`config.mk`:
```
export PLATFORM = ihp-sg13g2
export DESIGN_NAME = rega_write_arbiter_flat
export DESIGN_NICKNAME = d
export VERILOG_FILES = /design/src/rtl/rega_write_arbiter_if.sv /design/src/rtl/rega_write_arbiter.sv /design/src/flat_wrapper.sv
export SDC_FILE = /design/constraint.sdc
export NUM_CORES = 1
export LEC_CHECK = 0
export BUFFER_PORTS_ARGS = -buffer_cell sg13g2_buf_2
export CAP_MARGIN = 20
export CORE_MARGIN = 25
export CORE_UTILIZATION = 49
export CTS_BUF_LIST = sg13g2_buf_8
export CTS_CLUSTER_DIAMETER = 30
export DETAILED_ROUTE_END_ITERATION = 7
export PLACE_DENSITY_LB_ADDON = 0.3
export SYNTH_ARGS = -nofsm -noshare
export SYNTH_HDL_FRONTEND = slang
export SYNTH_SLANG_ARGS = --single-unit
```
`constraint.sdc`:
```
create_clock -name clk -period 1.4 [get_ports clk]
set_clock_uncertainty 0.05 [all_clocks]
set_input_delay 0.28 -clock clk [delete_from_list [all_inputs] [get_ports clk]]
set_output_delay 0.28 -clock clk [all_outputs]
set_load 0.03 [all_outputs]
```
`src/rtl/rega_write_arbiter_if.sv`:
```
// Requester-side bus for the register A write arbiter: level requests with
// flattened write data in, one-hot grant/ack and the register A load port out.
interface rega_write_arbiter_if #(
    parameter int N_REQ  = 4,
    parameter int DATA_W = 16
);
    logic [N_REQ-1:0]        req;
    logic [N_REQ*DATA_W-1:0] wdata;
    logic [N_REQ-1:0]        grant;
    logic [N_REQ-1:0]        ack;
    logic                    loadA;
    logic [DATA_W-1:0]       dataAin;
    logic                    busy;

    modport master (
        output req, wdata,
        input  grant, ack, loadA, dataAin, busy
    );

    modport slave (
        input  req, wdata,
        output grant, ack, loadA, dataAin, busy
    );
endinterface

```
`src/rtl/rega_write_arbiter.sv`:
```
// Round-robin arbiter that owns register A's load port: picks one requester,
// strobes loadA/dataAin for one cycle, then returns a one-cycle ack.
module rega_write_arbiter #(
    parameter int N_REQ  = 4,
    parameter int DATA_W = 16,
    parameter int PTR_W  = 2
) (
    input logic                 clk,
    input logic                 rst_n,
    rega_write_arbiter_if.slave bus
);
    // state | meaning
    // IDLE  | waiting; a nonzero req picks a winner from ptr onward
    // LOAD  | loadA high for one cycle, data frozen at grant
    // ACK   | ack pulse to the winner, pointer moved past it
    typedef enum logic [1:0] {
        IDLE = 2'd0,
        LOAD = 2'd1,
        ACK  = 2'd2
    } state_t;

    state_t            state_q, state_d;
    logic [N_REQ-1:0]  grant_q, grant_d;
    logic [N_REQ-1:0]  ack_q, ack_d;
    logic              load_q, load_d;
    logic              busy_q, busy_d;
    logic [DATA_W-1:0] data_q, data_d;
    logic [PTR_W-1:0]  ptr_q, ptr_d;
    logic [PTR_W-1:0]  owner_q, owner_d;

    logic [2*N_REQ-1:0] req_dbl;
    logic [N_REQ-1:0]   req_rot;
    logic [N_REQ-1:0]   win_onehot;
    logic               win_found;
    logic [PTR_W-1:0]   win_off;
    logic [PTR_W:0]     win_sum;
    logic [PTR_W-1:0]   win_idx;
    logic [DATA_W-1:0]  win_data;

    // Rotating a doubled copy puts requester ptr at bit 0, so the lowest set
    // bit is the next requester in round-robin order.
    assign req_dbl = {bus.req, bus.req} >> ptr_q;
    assign req_rot = req_dbl[N_REQ-1:0];

    always_comb begin
        win_found = 1'b0;
        win_off   = '0;
        for (int k = N_REQ - 1; k >= 0; k--) begin
            if (req_rot[k]) begin
                win_found = 1'b1;
                win_off   = PTR_W'(k);
            end
        end
        win_sum = {1'b0, ptr_q} + {1'b0, win_off};
        win_idx = (win_sum >= (PTR_W + 1)'(N_REQ)) ?
                  PTR_W'(win_sum - (PTR_W + 1)'(N_REQ)) : win_sum[PTR_W-1:0];
        win_data   = '0;
        win_onehot = '0;
        for (int i = 0; i < N_REQ; i++) begin
            if (win_idx == PTR_W'(i)) begin
                win_data      = bus.wdata[i*DATA_W +: DATA_W];
                win_onehot[i] = win_found;
            end
        end
    end

    always_ff @(posedge clk or negedge rst_n) begin
        if (!rst_n) begin
            state_q <= IDLE;
            grant_q <= '0;
            ack_q   <= '0;
            load_q  <= 1'b0;
            busy_q  <= 1'b0;
            data_q  <= '0;
            ptr_q   <= '0;
            owner_q <= '0;
        end else begin
            state_q <= state_d;
            grant_q <= grant_d;
            ack_q   <= ack_d;
            load_q  <= load_d;
            busy_q  <= busy_d;
            data_q  <= data_d;
            ptr_q   <= ptr_d;
            owner_q <= owner_d;
        end
    end

    always_comb begin
        state_d = state_q;
        case (state_q)
            IDLE:    if (win_found) state_d = LOAD;
            LOAD:    state_d = ACK;
            ACK:     state_d = IDLE;
            default: state_d = IDLE;
        endcase
    end

    always_comb begin
        grant_d = grant_q;
        ack_d   = '0;
        load_d  = 1'b0;
        busy_d  = busy_q;
        data_d  = data_q;
        ptr_d   = ptr_q;
        owner_d = owner_q;
        case (state_q)
            IDLE: begin
                grant_d = win_onehot;
                load_d  = win_found;
                busy_d  = win_found;
                data_d  = win_found ? win_data : '0;
                owner_d = win_idx;
            end
            LOAD: begin
                ack_d = grant_q;
                ptr_d = (owner_q == PTR_W'(N_REQ - 1)) ? '0 : owner_q + PTR_W'(1);
            end
            ACK: begin
                grant_d = '0;
                busy_d  = 1'b0;
            end
            default: begin
                grant_d = '0;
                busy_d  = 1'b0;
                data_d  = '0;
            end
        endcase
    end

    assign bus.grant   = grant_q;
    assign bus.ack     = ack_q;
    assign bus.loadA   = load_q;
    assign bus.busy    = busy_q;
    assign bus.dataAin = data_q;
endmodule

```
`src/flat_wrapper.sv`:
```
// flat-port wrapper written by rule: the top's interface ports become plain ports
module rega_write_arbiter_flat 
#(
    parameter int N_REQ  = 4,
    parameter int DATA_W = 16,
    parameter int PTR_W  = 2
)
  (clk, rst_n, bus_req, bus_wdata, bus_grant, bus_ack, bus_loadA, bus_dataAin, bus_busy);
  rega_write_arbiter_if #(.N_REQ(N_REQ), .DATA_W(DATA_W)) bus_i ();
  input logic clk;
  input logic rst_n;
  input wire logic [$bits(bus_i.req)-1:0] bus_req;
  input wire logic [$bits(bus_i.wdata)-1:0] bus_wdata;
  output wire logic [$bits(bus_i.grant)-1:0] bus_grant;
  output wire logic [$bits(bus_i.ack)-1:0] bus_ack;
  output wire logic [$bits(bus_i.loadA)-1:0] bus_loadA;
  output wire logic [$bits(bus_i.dataAin)-1:0] bus_dataAin;
  output wire logic [$bits(bus_i.busy)-1:0] bus_busy;
  assign bus_i.req = bus_req;
  assign bus_i.wdata = bus_wdata;
  assign bus_grant = bus_i.grant;
  assign bus_ack = bus_i.ack;
  assign bus_loadA = bus_i.loadA;
  assign bus_dataAin = bus_i.dataAin;
  assign bus_busy = bus_i.busy;
  rega_write_arbiter #(.N_REQ(N_REQ), .DATA_W(DATA_W), .PTR_W(PTR_W)) u_core (.clk(clk), .rst_n(rst_n), .bus(bus_i));
endmodule
```
==> results.md, run 1 <==
Run status:
- The flow ran to the end, and the final reports show no timing, DRC or antenna violations.

Critical path:
- The worst setup path is captured at a register.
- The critical path in this run is classified as register to register.
- The required time of the critical path is roughly 1.4 ns.
- In this run the worst path has a maximum fanout of 8.
- The kind of start point of the critical path is a register.
- The signal arrival time at the worst endpoint is 1.26 ns.

Clock tree:
- The H-tree was split into 3 levels.
- At the later pin of the worst-skew pair, clock insertion delay measures 0.17 ns.
- The clock passes through at most 2 buffers.
- The cts-stage hold buffer count is 0.
- In this run the clock root is driven by a buf_8.
- The clock-pin slew on the worst setup and hold paths is about 0.020 ns.
- Buffers inserted during clock tree synthesis total 9.
- The count of clock tree sinks is 32.
- TritonCTS built the clock tree.
- The total of cells resized after clock tree synthesis is 0.
- The post-CTS setup buffer count is 0.

Floorplan:
- The effective utilization at floorplan is 0.5043.
- The die covers between 15000 and 20000 µm².
- The count of pins on the block boundary is 96.
- The die is approximately 130 µm tall.
- The floorplan step set the die width to 131.2 µm.
- The core region area is between 6000 and 7000 µm².
- The number of standard-cell rows in the floorplan is 21.
- The flow inserted 0 tap cells.

Global routing:
- For this run, global-route usage on Metal2 was measured as 0.1987.
- The via count of the first global-routing pass is 1846.
- The overall overflow remaining after global route is 0.
- For this run, the total global-route usage over all layers was measured as 0.07236.
- For this run, global-route usage on Metal4 was measured as 0.
- The first global-routing pass estimated around 13 mm of wire.
- In the global route stage, Metal3 resource usage came out at 0.1021.
- The global routing stage identified its most utilized layer as Metal2.
- The initial antenna violation count is 0.
- The pin count of the biggest net entering global routing is 9.

Finish:
- The share of cells above drive strength 1 is 0.3882.
- At the end of the flow, the number of nets in the layout was 376.
- Relative to the synthesized area, the layout overhead comes to 33.33%.
- 0 antenna diodes ended up in the layout.
- At the end of the flow the core is filled with cells to 0.6723.
- Counting the fill cells in the layout gives roughly 330.

Synthesis:
- Counting flops and latches in the post-synthesis netlist gives 32.
- The post-synthesis instance area is between 3000 and 4000 µm².
- The number of library cell types mapped by synthesis is 26.
- Of all cell types, the one taking the most synthesized area is dfrbpq_1.
- The commonest cells after synthesis are dfrbpq_1, o21ai_1, and2_1, a22oi_1, a221oi_1.
- Of the post-synthesis cell area, the dominant cell type holds 0.4858.
- Of the synthesized area, sequential elements account for 0.4858.
- Synthesis produced between 150 and 200 cells.
- The most instantiated flip-flop cell in the synthesis netlist is dfrbpq_1.
- By area the synthesized netlist is led by dfrbpq_1, a221oi_1, o21ai_1, buf_8, and2_1.
- The number of warnings issued by yosys is 1.
- Among all cell types in the netlist, the one instantiated most often is dfrbpq_1.
- The post-synthesis net count is roughly 260.
- A synthesized cell averages between 15 and 20 µm².

Power:
- The share of total power dissipated in the clock network is 0.164.
- The internal portion of the total power is slightly below 0.003 W.
- VDD sags by at most 0.007245 V.
- The share of power burned in combinational logic is 0.385.
- Power spread over the standard cell area amounts to roughly 1000 nW/µm².
- The switching power share of the total is 0.3206.
- The leakage power figure is between 150 and 200 nW.
- The switching power is between 0.001 and 0.0015 W.
- The proportion of power drawn by flip-flops and latches is 0.450.

Min path:
- The classification of the worst-slack hold path is register to register.

Timing:
- Setup repair after global routing left no endpoint under its margin.
- The max-fanout violation count is 0.
- For this run, the top clock speed supported by timing is slightly below 800 MHz.
- In this run the tightest slew margin relative to its limit is 0.9107.
- The total count of hold-check failures in the final report is 0.
- Setup violations remaining at the end of the flow were counted as 0.
- The tightest hold path in the finished design has a slack of 0.2290 ns.
- At the pin with the least slew margin, the transition time is 0.2239 ns.
- Setup total negative slack on the finished layout was measured at 0 ns.
- The routed design could run at a clock period as short as approximately 1.3 ns.
- The max-slew violation count is 0.
- Across all setup checks in the final design, the least slack found is about 0.13 ns.
- The portion of the clock cycle consumed by the worst path in the final layout is 0.9061.

Detailed routing:
- The via count is about 1800.
- The per-cell routed wire length is roughly 30 µm.
- After detailed routing, the total wire length is between 9 and 10 mm.
- Summed over all nets, wire length on Metal4 after detailed routing comes to around 230 µm.
- The DRC violation count after routing is 0.
- For this block, wires on Metal2 add up to approximately 5.1 mm.
- The detail route stage leaves a number of antenna-violating nets equal to 0.
- In this run, the number of DRC markers left after iteration 0 of detailed routing was 157.
- The detailed-routed wire length on Metal3 is roughly 3.7 mm.
- The number of detailed-route iterations in the first pass is 4.
- Using the TritonRoute via totals, the vias-per-cell ratio works out to between 5 and 6.

Placed design:
- The worst setup slack before clock tree synthesis is 0.01363 ns.
- The congestion estimate from routability-driven global placement came to 0.5839.
- The number of port buffers is 95.
- The estimated wirelength of the detail-placed design is between 7 and 8 mm.

Job:
- The total of max-cap violations is 0.
-- sequential cells by signal, summed over array words and instances, names as in the netlist --
signal,count
u_core.bus.dataAin,16
u_core.bus.ack,4
u_core.bus.grant,4
u_core.owner_q,2
u_core.ptr_q,2
u_core.state_q,2
u_core.bus.busy,1
u_core.bus.loadA,1
-- layout make-up --
type                       count  area (µm²)  share of cell area
sequential                    32        1569              0.3647
clock buffer                   9       212.3             0.04933
timing repair buffer         126        1163              0.2702
inverter                       9       48.99             0.01138
multi-input combinational    128        1310              0.3044
-- metrics by stage --
| stage | total power [W] | cell area, µm² | cells |
|---|---|---|---|
| after floorplan | 0.003107 | 3228 | 185 |
| after global placement | 0.003586 | 4086 | 295 |
| after detailed placement | 0.003627 | 4086 | 295 |
| after CTS | 0.004344 | 4298 | 304 |
| after global routing | 0.004567 | 4304 | 304 |
| final | 0.004330 | 4304 | 304 |
-- critical path, cell delays in order (launching register included) --
cell and delay (ns):
dfrbpq_2 0.22, buf_1 0.09, and2_1 0.12, a22oi_1 0.08
o21ai_1 0.15, buf_1 0.19, a221oi_1 0.13, o21ai_1 0.09
-- cells by family (layout without fill, tap and decap cells) --
logic type	after synthesis	in the layout	share of synthesized area
compound gates	75	75	0.2533
xor+xnor	2	2	0.008996
buf+inv	25	144	0.1085
flops	32	32	0.4858
mux	1	1	0.005622
simple gates	50	50	0.1377
-- per-layer routing --
| layer | vias up | part of all wire |
|---|---|---|
| Metal5 | - | 0 |
| Metal4 | 0 | 0.025 |
| Metal3 | 54 | 0.41 |
| Metal2 | 828 | 0.57 |
| Metal1 | 937 | - |
-- cell usage in the layout, fill, tap and decap left out, types with 2 or more instances in the layout --
master / n
nand2b_1: 5
or2_1: 2
nor2b_1: 4
xor2_1: 2
nand2_1: 2
a21oi_1: 10
a221oi_1: 17
a22oi_1: 19
nor2_1: 8
and2_1: 23
buf_2: 101
buf_8: 13
dfrbpq_1: 31
o21ai_1: 26
inv_1: 9
a21o_1: 3
buf_1: 21
-- power by group through the flow --
stage	logic [W]	clock network, W	registers, W
final	0.00167	0.000712	0.00195
after global routing	0.00183	0.000760	0.00198
after global placement	0.00164	0	0.00195
after detailed placement	0.00167	0	0.00196
after CTS	0.00167	0.000719	0.00195
after floorplan	0.000912	0	0.00220
-- final timing paths --
path,from,depth (start not counted),slack (ns),to
setup / recovery,u_core.ptr_q[0],7,0.13,u_core.bus.dataAin[3]
hold / removal,u_core.bus.grant[1],1,0.23,u_core.bus.ack[1]
setup reg to reg,u_core.ptr_q[0],7,0.13,u_core.bus.dataAin[3]
hold reg to reg,u_core.bus.grant[1],1,0.23,u_core.bus.ack[1]
max in group asynchronous,rst_n,2,0.72,u_core.bus.ack[0]
min in group asynchronous,rst_n,1,0.29,u_core.bus.ack[2]
No activity file was read; power rests on OpenSTA's default activity.
==> inputs of run 2 (changes only) <==
--- a/config.mk
+++ b/config.mk
@@ -5,13 +5,13 @@
 export SDC_FILE = /design/constraint.sdc
 export NUM_CORES = 1
 export LEC_CHECK = 0
-export BUFFER_PORTS_ARGS = -buffer_cell sg13g2_buf_2
 export CAP_MARGIN = 20
 export CORE_MARGIN = 25
-export CORE_UTILIZATION = 49
+export CORE_UTILIZATION = 50
 export CTS_BUF_LIST = sg13g2_buf_8
 export CTS_CLUSTER_DIAMETER = 30
 export DETAILED_ROUTE_END_ITERATION = 7
+export DONT_BUFFER_PORTS = 1
 export PLACE_DENSITY_LB_ADDON = 0.3
 export SYNTH_ARGS = -nofsm -noshare
 export SYNTH_HDL_FRONTEND = slang
==> run 2 against run 1 <==
  * Die area shrank 1.2%
  * Worst hold slack lost 0.064 ns
  * Design area fell by 22%
  * Utilization is 12 points lower
==> results.md, run 2 (synthesis results as in run 1) <==
Finish:
- The utilization after layout came to 0.5557 (-0.1166).
- The share of cells above drive strength 1 is 0.1100 (-0.2782).
- The layout filler cell count was 323 (-1.2%).
- The synthesis-to-layout area growth is 3.710%.
- The top cell types in the final layout, fill and taps aside, are dfrbpq_1, o21ai_1, and2_1.
- The count of inserted antenna diode cells is 0 (unchanged).
- The post-layout net count is 272 (-28%).
- The number of flip-flops in the largest register is 16 (unchanged).
- The most common cell after layout, fill and taps aside is dfrbpq_1.

Timing:
- The max-fanout violation count was 0 (unchanged).
- The portion of the clock cycle consumed by the worst path in the final layout was 0.9534 (+0.04724).
- The total setup violations reported at the end of the flow is 0 (unchanged).
- The max-slew violation count is 0 (unchanged).
- The total count of hold-check failures in the final report is 0 (unchanged).
- The fmax is 749.2 MHz (-5.0%).
- The final period demand of the worst path is 1.335 ns (+0.06614 ns).
- The worst setup margin was 0.06526 ns (-0.06614 ns).
- The worst relative slew slack is 0.8976 (-0.01307).
- The actual slew at the worst max-slew pin was 0.2567 ns (+0.03277 ns).

Floorplan:
- The core region area is 6024 µm² (-5.9%).
- The floorplan die width is 130.3 µm (-0.62%).
- The count of pins on the block boundary is 96 (unchanged).
- The vertical extent of the die is 130.3 µm (-0.62%).
- The effective utilization at floorplan is 0.5358 (+0.03159).
- The number of well taps is 0 (unchanged).
- The area of the die is 16990 µm² (-1.2%).
- The number of standard-cell rows in the floorplan is 20 (-4.8%).

Clock tree:
- The clock latency reported for the late side of the worst-skew pair is 0.16 ns (about the same).
- The count of clock tree sinks came to 32 (unchanged).
- The maximum count of clock buffers along a single path is 2 (unchanged).
- The clock root buffer is buf_8.
- The total CTS buffers is 9 (unchanged).
- The cts-stage hold buffer count is 0 (unchanged).
- The clock tree from TritonCTS is built.
- The depth of the CTS H-tree is 3 (unchanged).
- The clock-pin slew on the worst setup and hold paths came to 0.03 ns (about the same).

Critical path:
- The number of cells traversed by the worst register-to-register path came to 7 (unchanged).
- The startpoint identified for the worst register-to-register timing path is u_core.ptr_q[1].
- The most repeated library cell on the critical path is o21ai_1.
- The critical path goes through nor2_1 -> a22oi_1 -> o21ai_1 -> buf_1 -> and2_1 -> a221oi_1 -> o21ai_1.
- The required time of the critical path is 1.37 ns (-0.02 ns).
- The endpoint identified for the worst register-to-register timing path is u_core.bus.dataAin[13].
- The critical path startpoint is u_core.ptr_q[1].
- For this design, the slowest cell found on the critical path is dfrbpq_1.
- The maximum fanout count along the critical path is 8 (unchanged).
- The signal arrival time at the worst endpoint is 1.31 ns (+0.05 ns).
- The kind of start point of the critical path is a register.
- The slack of the worst reg-to-reg path came to 0.07 ns (-0.07 ns).
- The category of the worst setup path capture point is a register.
- The maximum single-stage delay on the critical path is 0.24 ns (+0.02 ns).
- The classification of the worst setup path is register to register.

Detailed routing:
- The detailed-routed wire length on Metal3 is 3.484 mm (-5.9%).
- The number of violations reported at the end of detailed-routing iteration 0 is 174 (+11%).
- The detailed-route vias per instance is 7.610 (+27%).
- The total routed wire length on the Metal2 layer is 4.072 mm (-21%).
- The total length of routed wires is 7.938 mm (-13%).
- The number of detailed-route iterations in the first pass is 4 (unchanged).
- The via count came to 1522 (-16%).
- The DRC violation count after routing came to 0 (unchanged).
- The post-route antenna net violation count is 0 (unchanged).
- The per-cell routed wire length is 39.69 µm (+33%).
- The routed length on Metal4 came to 381 µm (+65%).

Power:
- The clock network fraction of total power was 0.174 (+0.010).
- The maximum resistive drop on vdd is 0.007329 V (+1.2%).
- The internal power was 0.002724 W (-7.4%).
- The proportion of power drawn by flip-flops and latches is 0.567 (+0.117).
- The leakage power figure was 187.9 nW (+18%).
- The switching power share of the total is 0.3225 (+0.001978).
- The switching power was 0.001297 W (-6.5%).
- The share of power burned in combinational logic is 0.259 (-0.126).
- The power density normalized to cell area is 1201 nW/µm² (+19%).

Global routing:
- The overall overflow remaining after global route is 0 (unchanged).
- The via count of the first global-routing pass is 1406 (-24%).
- The initial antenna violation count is 0 (unchanged).
- The pin count of the biggest net entering global routing is 33 (+24).
- The global-route wire length before repair is 11.24 mm (-17%).
- The total global routing track utilization came to 0.06140 (-0.01096).

Placed design:
- The placer's final routability congestion estimate is 0.5804 (-0.60%).
- The number of port buffers is 0 (-100%).
- The estimated wirelength of the detail-placed design is 6.612 mm (-12%).
- The worst setup slack before clock tree synthesis is -0.02853 ns (-0.04215 ns).

Run status:
- The flow ran to the end, and the final reports show no timing, DRC or antenna violations.

Job:
- The total of max-cap violations is 0 (unchanged).

Min path:
- In this run the worst hold path is classified as input pin to async pin.
-- run 2: power groups by stage --
| stage | registers [W] | clock network [W] | logic [W] |
|---|---|---|---|
| after floorplan | 0.00220 | 0 | 0.000912 |
| after global placement | 0.00229 | 0 | 0.000941 |
| after detailed placement | 0.00230 | 0 | 0.000997 |
| after CTS | 0.00229 | 0.000713 | 0.000995 |
| after global routing | 0.00232 | 0.000753 | 0.00116 |
| final | 0.00228 | 0.000700 | 0.00104 |
-- run 2: how the worst max path moves through the flow --
| stage | endpoint | slack [ns] | depth (start not counted) |
|---|---|---|---|
| 6_report | u_core.bus.dataAin[13] | 0.07 | 7 |
| 5_1_grt | u_core.bus.dataAin[13] | -0.03 | 7 |
| 4_1_cts | u_core.bus.dataAin[2] | 0.02 | 8 |
| 3_5_place_dp | u_core.bus.dataAin[2] | -0.03 | 8 |
| 3_3_place_gp | u_core.bus.dataAin[0] | 0.09 | 7 |
| 2_1_floorplan | u_core.bus.dataAin[10] | 0.21 | 9 |
-- run 2: critical path, delay by kind of cell, from the launching register on --
family	cells	cell delay [ns]
buf+inv	1	0.19
flops	1	0.24
simple gates	2	0.25
compound gates	4	0.47
-- run 2: final cells by class --
cell class	instances	area [µm²]	area share
flip-flops and latches	32	1569	0.4688
multi-input cells	128	1310	0.3913
clock buffers	9	212.3	0.06341
repair buffers	22	206.8	0.06179
inverters	9	48.99	0.01463
-- run 2: repair_timing --
item,CTS,global route
pin swaps,2,2
setup buffers,2,3
resized for setup,0,6
endpoints found under the setup margin,9,16
-- run 2: metal layers --
| metal | global-route usage | part of all wire |
|---|---|---|
| Metal4 | 0 | 0.048 |
| Metal5 | 0 | 0 |
| Metal2 | 0.1575 | 0.51 |
| Metal3 | 0.09508 | 0.44 |
-- run 2: per-stage QoR --
stage	hold slack, ns	power [W]	instance area, µm²	instances	TNS (ns)
global route	0.1646	0.004232	3348	200	-0.08297
finish	0.1649	0.004022	3348	200	0
detailed placement	0.2398	0.003294	3083	186	-0.1282
CTS	0.1716	0.004002	3309	197	0
global placement	0.2605	0.003232	3083	186	0
floorplan	0.2226	0.003107	3228	185	0
==> inputs of run 3 (changes only) <==
--- a/config.mk
+++ b/config.mk
@@ -8,7 +8,6 @@
 export CAP_MARGIN = 20
 export CORE_MARGIN = 25
 export CORE_UTILIZATION = 50
-export CTS_BUF_LIST = sg13g2_buf_8
 export CTS_CLUSTER_DIAMETER = 30
 export DETAILED_ROUTE_END_ITERATION = 7
 export DONT_BUFFER_PORTS = 1
==> constraint.sdc (replaced) <==
create_clock -name clk -period 1.5 [get_ports clk]
set_clock_uncertainty 0.05 [all_clocks]
set_input_delay 0.3 -clock clk [delete_from_list [all_inputs] [get_ports clk]]
set_output_delay 0.3 -clock clk [all_outputs]
set_load 0.03 [all_outputs]
==> run 3 against run 2 <==
  * First-iteration DRC count increased by 2.3%
  * Worst hold slack worse by 0.041 ns
  * Combinational power is 12% lower
==> results.md, run 3 (synthesis results as in run 1) <==
Run status:
- The run finished with clean final reports.

Detailed routing:
- The total length of routed wires is 7.780 mm (-2.0%).
- The number of violations reported at the end of detailed-routing iteration 0 was 178 (+2.3%).
- The post-route antenna net violation count came to 0 (unchanged).
- The number of detailed-route iterations in the first pass is 4 (unchanged).
- The via count is 1479 (-2.8%).
- The detailed-route vias per instance is 7.508 (-1.3%).
- The DRC violation count after routing came to 0 (unchanged).
- The per-cell routed wire length is 39.49 µm (-0.50%).

Finish:
- The number of non-filler instances in the completed layout is 197 (-1.5%).
- The library cells used most frequently in the layout, excluding fill and tap cells, are dfrbpq_1, o21ai_1, and2_1.
- The share of cells above drive strength 1 is 0.09645 (-0.01355).
- The number of flip-flops in the largest register was 16 (unchanged).
- The synthesis-to-layout area growth is -0.5059%.
- The most common cell after layout, fill and taps aside is dfrbpq_1.
- The count of inserted antenna diode cells came to 0 (unchanged).
- The design area came to 3211 µm² (-4.1%).
- The layout filler cell count is 341 (+5.6%).
- The post-layout net count is 269 (-1.1%).

Timing:
- The final period demand of the worst path came to 1.373 ns (+0.03790 ns).
- The max-slew violation count came to 0 (unchanged).
- The worst setup margin is 0.1274 ns (+0.06210 ns).
- The hold slack is 0.1239 ns (-0.04100 ns).
- The worst relative slew slack is 0.8828 (-0.01487).
- The max-fanout violation count is 0 (unchanged).
- The summed negative setup slack over all endpoints is 0 ns (unchanged).
- The actual slew at the worst max-slew pin is 0.2940 ns (+0.03728 ns).
- The total setup violations reported at the end of the flow came to 0 (unchanged).
- The fmax came to 728.5 MHz (-2.8%).
- The portion of the clock cycle consumed by the worst path in the final layout is 0.9151 (-0.03829).
- Setup repair after global routing left no endpoint under its margin.
- The total count of hold-check failures in the final report came to 0 (unchanged).

Power:
- The power density normalized to cell area is 1073 nW/µm² (-11%).
- The maximum resistive drop on vdd came to 0.008909 V (+22%).
- The switching power was 0.001164 W (-10%).
- The leakage power figure was 190.6 nW (+1.5%).
- The switching power share of the total was 0.3378 (+0.01525).
- The internal power is 0.002282 W (-16%).
- The share of power burned in combinational logic is 0.265 (+0.006).
- The proportion of power drawn by flip-flops and latches is 0.615 (+0.048).
- The clock network fraction of total power is 0.119 (-0.055).

Critical path:
- The required time of the critical path came to 1.56 ns (+0.19 ns).
- The slack of the worst reg-to-reg path is 0.13 ns (+0.06 ns).
- The signal arrival time at the worst endpoint is 1.43 ns (+0.12 ns).
- The maximum fanout count along the critical path came to 7 (-1).
- The kind of start point of the critical path is a register.
- By startpoint and endpoint, the worst setup path is classified as register to register.
- The worst setup path is captured at a register.

Global routing:
- The via count of the first global-routing pass is 1504 (+7.0%).
- The initial antenna violation count is 0 (unchanged).
- The total global routing track utilization came to 0.06215 (+0.0007501).
- The overall overflow remaining after global route is 0 (unchanged).
- The pin count of the biggest net entering global routing is 33 (unchanged).
- The global-route wire length before repair is 11.35 mm (+1.0%).

Floorplan:
- The count of pins on the block boundary is 96 (unchanged).
- The core region area is 6024 µm² (unchanged).
- The area of the die is 16990 µm² (unchanged).
- The number of standard-cell rows in the floorplan is 20 (unchanged).
- The effective utilization at floorplan was 0.5358 (unchanged).
- The floorplan die width came to 130.3 µm (unchanged).
- The number of well taps is 0 (unchanged).
- The vertical extent of the die is 130.3 µm (unchanged).

Clock tree:
- The count of clock tree sinks came to 32 (unchanged).
- The total CTS buffers is 9 (unchanged).
- The clock root buffer is buf_4.
- The clock latency reported for the late side of the worst-skew pair is 0.22 ns (+0.06 ns).
- The maximum count of clock buffers along a single path is 2 (unchanged).
- The clock-pin slew on the worst setup and hold paths is 0.04 ns (about the same).
- The depth of the CTS H-tree came to 3 (unchanged).
- TritonCTS built the clock tree.

Placed design:
- The worst setup slack before clock tree synthesis is 0.04072 ns (+0.06925 ns).
- The post-placement cell area is 3041 µm² (-1.4%).
- The estimated wirelength of the detail-placed design is 6.372 mm (-3.6%).
- The number of instances in the placed design was 184 (-1.1%).
- The number of port buffers is 0 (unchanged).
- The placer's final routability congestion estimate is 0.5774 (-0.52%).

Job:
- The total of max-cap violations is 0 (unchanged).

Min path:
- The path class of the tightest hold or removal check is input pin to async pin.
run 3: cell count changes in the layout (fill, tap and decap cells not counted), sizes merged:
cell  delta
buf      -3
run 3: final timing paths:
check                                        from                endpoint  depth (start not counted)
worst max-delay path              u_core.ptr_q[0]  u_core.bus.dataAin[14]                          9
worst min-delay path                        rst_n   u_core.bus.dataAin[6]                          0
worst max register to register    u_core.ptr_q[0]  u_core.bus.dataAin[14]                          9
worst min register to register  u_core.owner_q[0]         u_core.ptr_q[0]                          1
max in group asynchronous                   rst_n   u_core.bus.dataAin[8]                          0
min in group clk                    bus_wdata[37]   u_core.bus.dataAin[5]                          2
run 3: routing by layer:
metal	global-route usage	routed length (µm)
Metal5	0	0
Metal2	0.1477	3858
Metal4	0	326
Metal3	0.1053	3595
run 3: what timing repair did:
action	4_1_cts	5_1_grt
setup buffers	0	4
hold buffers	0	0
setup endpoints to repair	0	17
resized for setup	0	3
run 3: metrics by stage:
stage | utilization | power, W
detailed placement | 0.5048 | 0.003029
global placement | 0.5048 | 0.002985
global route | 0.5331 | 0.003653
CTS | 0.5265 | 0.003440
finish | 0.5331 | 0.003446
floorplan | - | 0.002900
run 3: cell type report:
class,count,area (µm²),area share
inverter,9,48.99,0.01525
multi-input combinational,128,1315,0.4096
timing repair buffer,19,148.8,0.04633
clock buffer,9,130.6,0.04068
sequential,32,1568,0.4881
run 3: power groups by stage:
stage,registers [W],logic [W],clock network (W)
finish,0.00212,0.000915,0.000410
global route,0.00216,0.00104,0.000457
CTS,0.00213,0.000887,0.000422
detailed placement,0.00214,0.000892,0
global placement,0.00214,0.000847,0
floorplan,0.00205,0.000851,0
run 3: critical path, stage by stage (launching register included):
cell and delay (ns):
dfrbpq_1 0.24, buf_2 0.14, nand2_2 0.05, a21o_1 0.12
a22oi_1 0.08, o21ai_1 0.08, buf_2 0.10, buf_1 0.13
a221oi_1 0.19, o21ai_1 0.08
